==> src/rtl/reg32_dec_unit.sv <==
// reg32_dec_unit: 32-bit load-enabled register (async active-high reset) plus 5-to-32 one-hot decoder.
// Define REG_DEC_ENABLE_EN to add decoder enable input E; otherwise the decoder is always enabled.
module reg32_dec_unit #(
  parameter int DATA_W = 32,
  parameter int SEL_W  = 5
) (
  input  logic                  C,
  input  logic                  R,
  input  logic [DATA_W-1:0]     D,
  input  logic                  L,
  output logic [DATA_W-1:0]     Q,
  input  logic [SEL_W-1:0]      I,
`ifdef REG_DEC_ENABLE_EN
  input  logic                  E,
`endif
  output logic [(1<<SEL_W)-1:0] De
);
  localparam int OUT_W = 1 << SEL_W;
  logic [DATA_W-1:0] r_q;
  logic [OUT_W-1:0]  w_dec;
  always_ff @(posedge C or posedge R)
    if (R) r_q <= '0;
    else if (L) r_q <= D;
  assign w_dec = OUT_W'(1) << I;
  assign Q = r_q;
`ifdef REG_DEC_ENABLE_EN
  assign De = E ? w_dec : '0;
`else
  assign De = w_dec;
`endif
endmodule

==> config.mk <==
export PLATFORM = ihp-sg13g2
export DESIGN_NAME = reg32_dec_unit
export DESIGN_NICKNAME = d
export VERILOG_FILES = /design/src/rtl/reg32_dec_unit.sv
export SDC_FILE = /design/constraint.sdc
export NUM_CORES = 1
export LEC_CHECK = 0
export ABC_AREA = 1
export CAP_MARGIN = 20
export CORE_UTILIZATION = 61
export DETAILED_ROUTE_END_ITERATION = 16
export DONT_BUFFER_PORTS = 1
export PLACE_DENSITY = 0.82
export SLEW_MARGIN = 20
export SYNTH_ARGS = -nofsm -noshare
export SYNTH_HDL_FRONTEND = slang
export SYNTH_SLANG_ARGS = --single-unit
export TNS_END_PERCENT = 10
==> constraint.sdc <==
create_clock -name C -period 1.2 [get_ports C]
set_input_delay 0.36 -clock C [delete_from_list [all_inputs] [get_ports C]]
set_output_delay 0.36 -clock C [all_outputs]
set_load 0.02 [all_outputs]
# After elaboration in Yosys (flattened, before gate mapping)
# Index checks and enable logic that the tools add are counted.
# Widths: inputs -> output; s select.
[totals] out_inout_bits=64 regBits=32 wordCells=2 in_bits=40
[classes] n_shift=1
[op_table] cell="$shl 1x5->32 const A" count=1

# Logic depth before layout (Yosys ltp)
# Gate-level depths: netlist of the first run.
[logic_depth] ltp_word=1 depth_mapped=4 depth_no_buf=4

# Worst setup path after synthesis of the first run
# OpenSTA, ideal clock, no wires.
[synth_timing] kind="input port to output port" start="in I[4]" end="out De[21]" required_time_ps=840 t_arrival_ps=776 path_slack_ps=64 path_stages=4 path_buffers=2 path_cell_list="buf_8 inv_8 buf_4 nor3_1"
[synth_between] elab_chain_len=1
[synth_lines] item="start, declared" line="12" rtl="input logic [SEL_W-1:0] I,"
[synth_lines] item="$shl 1x5->32" line="24" rtl="assign w_dec = OUT_W'(1) << I;"
[synth_lines] item="end, declared" line="16" rtl="output logic [(1<<SEL_W)-1:0] De"
# Every way passes these cells.

# Final worst setup path of the first run
[layout_timing] start="in I[0]" end="out De[22]"
# Same word-level chain as after synthesis.

==> metrics.csv, run 1 <==
stage,metric,value,unit
timing,worst slew pin tran,0.232,ns
synthesis,#FFs+latches synth,32,
die,Row Count,17,
setup_path,CP max-delay cell,nor3_1,
synthesis,XOR/XNOR share of the synthesized area,0,%
setup_path,crit path max fanout,6,
clocking,CTS tree,built,
place,HPWL after detailed placement,5030,um
clocking,clk buf depth,2,
die,Core Box Area,4410,sq um
power,VDD IR-drop max,5.61,mV
place,IO buf count,0,
setup_path,Top delay family on crit path,simple AND/OR/NAND/NOR gates,
die,Die Y,104,um
power,P_leak,109,nW
synthesis,Syn Area/Cell,23.1,sq um
setup_path,critical path startpoint category,input port,
power,power density over cell area,716,nW/um^2
grt,global-route usage over all layers,7.82,%
setup_path,critical path buffer and inverter count,2,
routing,DRC viols,0,
routing,post-route ant nets,0,
setup_path,CP arrival,0.86,ns
run_status,failing checks,setup timing,
timing,final setup vio count,1,
timing,"Slew Viols, Final",0,
synthesis,largest family of logic cells by synthesized area,multiplexers,
final_layout,max FFs per register,32,
timing,period utilization,101,%
timing,Tmin final,1.22,ns
synthesis,post-synthesis compound-gate area fraction,0,%
timing,RSZ-0062 raised after global routing,yes,
timing,"Hold Vio Cnt, Final",0,
timing,Max Fclk,0.822,GHz
routing,initial DRC count,37,
final_layout,fraction of layout cells with a size suffix above 1,23.3,%
place,GP Congestion,0.587,
timing,headroom to the max-slew limit,90.8,%
grt,vias in the first global route,1094,
clocking,H-Tree Level Count,3,
power,Sw Pwr,0.380,mW
job,max_cap viols,0,
setup_path,CP Capture Type,output pin,
clocking,clk root buf,buf_2,
routing,vias per inst,6.73,
power,Clock power frac,16.7,%
die,Tap Count,0,
synthesis,total nets after synthesis,166,
synthesis,yosys warns,1,
setup_path,critical path class,input port to output pin,
run_status,outcome,"finished, violations left",
final_layout,area occupied by multi-input gates,1010,sq um
clocking,Clock Latency Late Sink,0.21,ns
worst_hold_path,Worst Hold Class,input port to flop,
die,I/O pin total,104,
power,share of power burned in registers,76.4,%
synthesis,synthesized cell area,2910,sq um
synthesis,post-synthesis simple-gate area fraction,14.2,%
power,internal cell power,1.77,mW
die,Die X,104,um
setup_path,"slowest stage delay, CP",0.17,ns
power,Gate power share,6.9,%
synthesis,Synth Instances,126,
final_layout,register area,1570,sq um
final_layout,Final nets,201,
clocking,hold_buf cts,0,
clocking,clock sinks,32,
die,Die ar.,10800,sq um
timing,max-fanout violation count,0,
final_layout,"commonest cells after routing, fill and taps aside","32 x dfrbpq_1, 32 x mux2_1, 28 x buf_2",
clocking,total CTS buffers,9,
timing,setup TNS,-0.0163,ns
final_layout,final core occ,67.9,%
power,switching share of power,17.7,%
timing,Clock Skew,0,ns
synthesis,post-synthesis mux area share,20.0,%
timing,final setup margin,-0.0163,ns
routing,routed len/inst,38.3,um
grt,antenna violations before repair,0,
synthesis,"Seq/Total Area, Yosys",53.9,%
final_layout,FILL cells,194,
final_layout,synthesis-to-layout area growth,2.93,%
routing,Routed WL,6100,um
clocking,"Reg clk slew, reported paths",0.05,ns
synthesis,distinct cell type count after synthesis,14,
final_layout,Diodes inserted,0,
grt,global-route wire length before repair,8960,um
routing,routed vias,1070,
grt,GRT Residual Overflow,0,
setup_path,Critical Path RT,0.84,ns
grt,largest net degree at the start of global routing,33,
routing,Pre-antenna DRT Iters,4,
setup_path,CP Cell Sequence,"inv_2, nand3_1, nor3_1, buf_2",
die,Initial Utilization,66.0,%
## stage by stage
step | total power, mW | hold WS, ns | instance area, sq um | std cells | setup WS, ns
2_1_floorplan | 1.81 | 0.361 | 2910 | 126 | 0.0640
4_1_cts | 2.16 | 0.259 | 2980 | 159 | 0.0279
6_report | 2.15 | 0.266 | 3000 | 159 | -0.0163
5_1_grt | 2.22 | 0.240 | 3000 | 159 | -0.0519
3_3_place_gp | 1.80 | 0.382 | 2900 | 150 | 0.0723
3_5_place_dp | 1.81 | 0.382 | 2900 | 150 | 0.0305
## layout make-up
class                           count  area share [%]
Multi-Input combinational cell     79            33.6
Timing Repair Buffer               33            9.15
Inverter                            6            2.24
Sequential cell                    32            52.3
Clock buffer                        9            2.73
## synthesized netlist by cell type (all sizes together)
master	n	area share, %
dfrbpq	32	54
nor2b	8	2.5
nor2	11	3.0
mux2	32	20
buf	9	9.7
nand3	12	3.7
nor3	16	5.0
inv	6	2.3
## cell families after synthesis
kind of cell / count (synthesis)
multiplexers: 32
AND/OR/NAND/NOR: 47
buffers and inverters: 15
flip-flops: 32
## repair_timing
action,CTS,global route
endpoints found under the hold margin,0,0
setup endpoints to repair,0,5
resized for setup,0,4
setup buffers,0,0
## path summary, 6_finish.rpt
check,start,endpoint,slack [ns],depth (start not counted)
max,I[0],De[22],-0.02,4
min,D[24],Q[24],0.27,1
max reg2reg,Q[10],Q[10],0.69,1
min reg2reg,Q[27],Q[27],0.39,1
max in group asynchronous,R,Q[0],0.56,2
min in group asynchronous,R,Q[14],0.35,1
## power by group through the flow
stage                     Sequential, mW  Clock, mW  Combinational [mW]
final                               1.64      0.357               0.148
after global routing                1.65      0.407               0.159
after CTS                           1.65      0.363               0.147
after detailed placement            1.66          0               0.146
after global placement              1.66          0               0.140
after floorplan                     1.63          0               0.172
## per-layer routing
layer / part of all wire, % / up-vias / wire length [um] / track usage [%]
Metal5: 0 / - / 0 / 0
Metal4: 3.3 / 0 / 202 / 0.271
Metal3: 42 / 33 / 2590 / 11.0
Metal2: 54 / 511 / 3310 / 21.5
Metal1: - / 526 / - / -
Power figures use the tool's default switching activity.
==> run 2, diff against run 1 <==
--- a/config.mk
+++ b/config.mk
@@ -7,11 +7,11 @@
 export LEC_CHECK = 0
 export ABC_AREA = 1
 export CAP_MARGIN = 20
-export CORE_UTILIZATION = 61
+export CORE_ASPECT_RATIO = 1.4
+export CORE_UTILIZATION = 42
 export DETAILED_ROUTE_END_ITERATION = 16
 export DONT_BUFFER_PORTS = 1
-export PLACE_DENSITY = 0.82
-export SLEW_MARGIN = 20
+export PLACE_DENSITY = 0.6
 export SYNTH_ARGS = -nofsm -noshare
 export SYNTH_HDL_FRONTEND = slang
 export SYNTH_SLANG_ARGS = --single-unit
==> constraint.sdc (replaced) <==
create_clock -name C -period 1.5 [get_ports C]
set_input_delay 0.45 -clock C [delete_from_list [all_inputs] [get_ports C]]
set_output_delay 0.45 -clock C [all_outputs]
set_load 0.02 [all_outputs]
==> run 2 against run 1 <==
Effect of this change: the flow now finishes without violations; flip-flop and latch count unchanged; count of clock-buffer cells in the layout unchanged; critical path depth stayed put; die area increased by 30%; worst setup slack better by 0.15 ns; combinational power shrank 22%; routed wire length decreased by 2.1%; utilization fell by 23 points; clock power rose by 11%; design area is 1.7% lower; clock skew stayed put; register-to-register slack improved by 0.32 ns; critical endpoint is now De[29].
==> metrics.csv, run 2 (synthesis results as in run 1) <==
stage,metric,value,unit
timing,Clock Skew,0,ns
die,Die ar.,14100,sq um
grt,vias in the first global route,1056,
final_layout,FILL cells,393,
power,VDD IR-drop max,4.67,mV
power,power density over cell area,620,nW/um^2
routing,routed vias,1025,
routing,DR WL Metal4,195,um
routing,Pre-antenna DRT Iters,4,
timing,RSZ-0062 raised after global routing,no,
place,DP Area,2810,sq um
grt,global-route wire length before repair,8620,um
place,HPWL after detailed placement,4960,um
die,Row Count,25,
routing,post-route ant nets,0,
timing,"Hold Vio Cnt, Final",0,
die,Die X,105,um
timing,setup TNS,0,ns
routing,wire length on Metal3,2620,um
clocking,CTS tree,built,
job,max_cap viols,0,
setup_path,CP max-delay cell,buf_1,
final_layout,max FFs per register,32,
routing,routed len/inst,40.1,um
timing,Tmin final,1.37,ns
routing,top sig layer,Metal4,
setup_path,CP arrival,0.92,ns
clocking,Clock Latency Late Sink,0.21,ns
timing,headroom to the max-slew limit,90.9,%
run_status,outcome,finished clean,
routing,WL Metal2,3160,um
routing,Routed WL,5970,um
final_layout,Diodes inserted,0,
die,Initial Utilization,43.9,%
grt,antenna violations before repair,0,
routing,vias per inst,6.88,
final_layout,synthesis-to-layout area growth,1.18,%
die,Core Box Area,6620,sq um
final_layout,final core occ,44.5,%
timing,max-fanout violation count,0,
die,I/O pin total,104,
final_layout,Final nets,191,
setup_path,crit path max fanout,6,
clocking,number of gates resized after CTS,0,
final_layout,"commonest cells after routing, fill and taps aside","32 x dfrbpq_1, 32 x mux2_1, 21 x buf_1",
timing,Max Fclk,0.732,GHz
clocking,clk root buf,buf_4,
setup_path,Critical Path RT,1.05,ns
routing,DRC viols,0,
grt,global-route usage over all layers,6.07,%
clocking,clk buf depth,2,
place,GP Congestion,0.583,
clocking,H-Tree Level Count,3,
final_layout,fraction of layout cells with a size suffix above 1,12.1,%
clocking,post-CTS setup buffer count,0,
timing,worst hold margin,0.360,ns
grt,largest net degree at the start of global routing,33,
place,IO buf count,0,
timing,"Slew Viols, Final",0,
final_layout,Final Instance Area,2940,sq um
setup_path,critical path startpoint category,input port,
clocking,total CTS buffers,9,
setup_path,CP Capture Type,output pin,
setup_path,"slowest stage delay, CP",0.16,ns
timing,worst slew pin tran,0.228,ns
setup_path,CP Cell Sequence,"inv_2, nand3_1, nor3_1, buf_1",
power,P_leak,244,nW
timing,period utilization,91.0,%
grt,GRT Residual Overflow,0,
timing,final setup vio count,0,
clocking,"Reg clk slew, reported paths",0.04,ns
routing,initial DRC count,93,
die,Die Y,133,um
worst_hold_path,Worst Hold Class,input port to flop,
die,Tap Count,0,
setup_path,critical path class,input port to output pin,
clocking,hold_buf cts,0,
clocking,clock sinks,32,
-- run 2: worst paths after layout --
check	from	to	slack (ns)	cells past startpoint
worst max-delay path	I[1]	De[29]	0.13	4
worst min-delay path	D[12]	Q[12]	0.36	1
worst max register to register	Q[0]	Q[0]	1.01	1
worst min register to register	Q[29]	Q[29]	0.38	1
max in group asynchronous	R	Q[23]	0.63	3
min in group asynchronous	R	Q[5]	0.50	1
-- run 2: worst max-delay path, delay by kind of cell --
family        cells  cell delay (ns)
simple gates      2             0.28
buf+inv           2             0.18
-- run 2: stage by stage --
stage                     total power, mW  instances  setup WS (ns)
after CTS                            1.84        149          0.144
after detailed placement             1.44        140          0.148
after global placement               1.44        140          0.182
final                                1.83        149          0.134
after floorplan                      1.45        126          0.184
after global routing                 1.90        149         0.0800
-- run 2: layout make-up --
class | count | area, sq um | area share [%]
sequential | 32 | 1570 | 53.2
multi-input combinational | 79 | 994 | 33.8
timing repair buffer | 23 | 185 | 6.28
clock buffer | 9 | 131 | 4.44
inverter | 6 | 67.1 | 2.28
-- run 2: routing by layer --
metal / vias up / track usage [%]
Metal4: 0 / 0.102
Metal3: 31 / 9.32
Metal5: - / 0
Metal1: 507 / -
Metal2: 487 / 15.6
-- run 2: where the power goes --
| group | internal, mW | switching [mW] |
|---|---|---|
| clock network | 0.218 | 0.178 |
| logic | 0.0685 | 0.0472 |
| registers | 1.23 | 0.0858 |
| total | 1.52 | 0.311 |
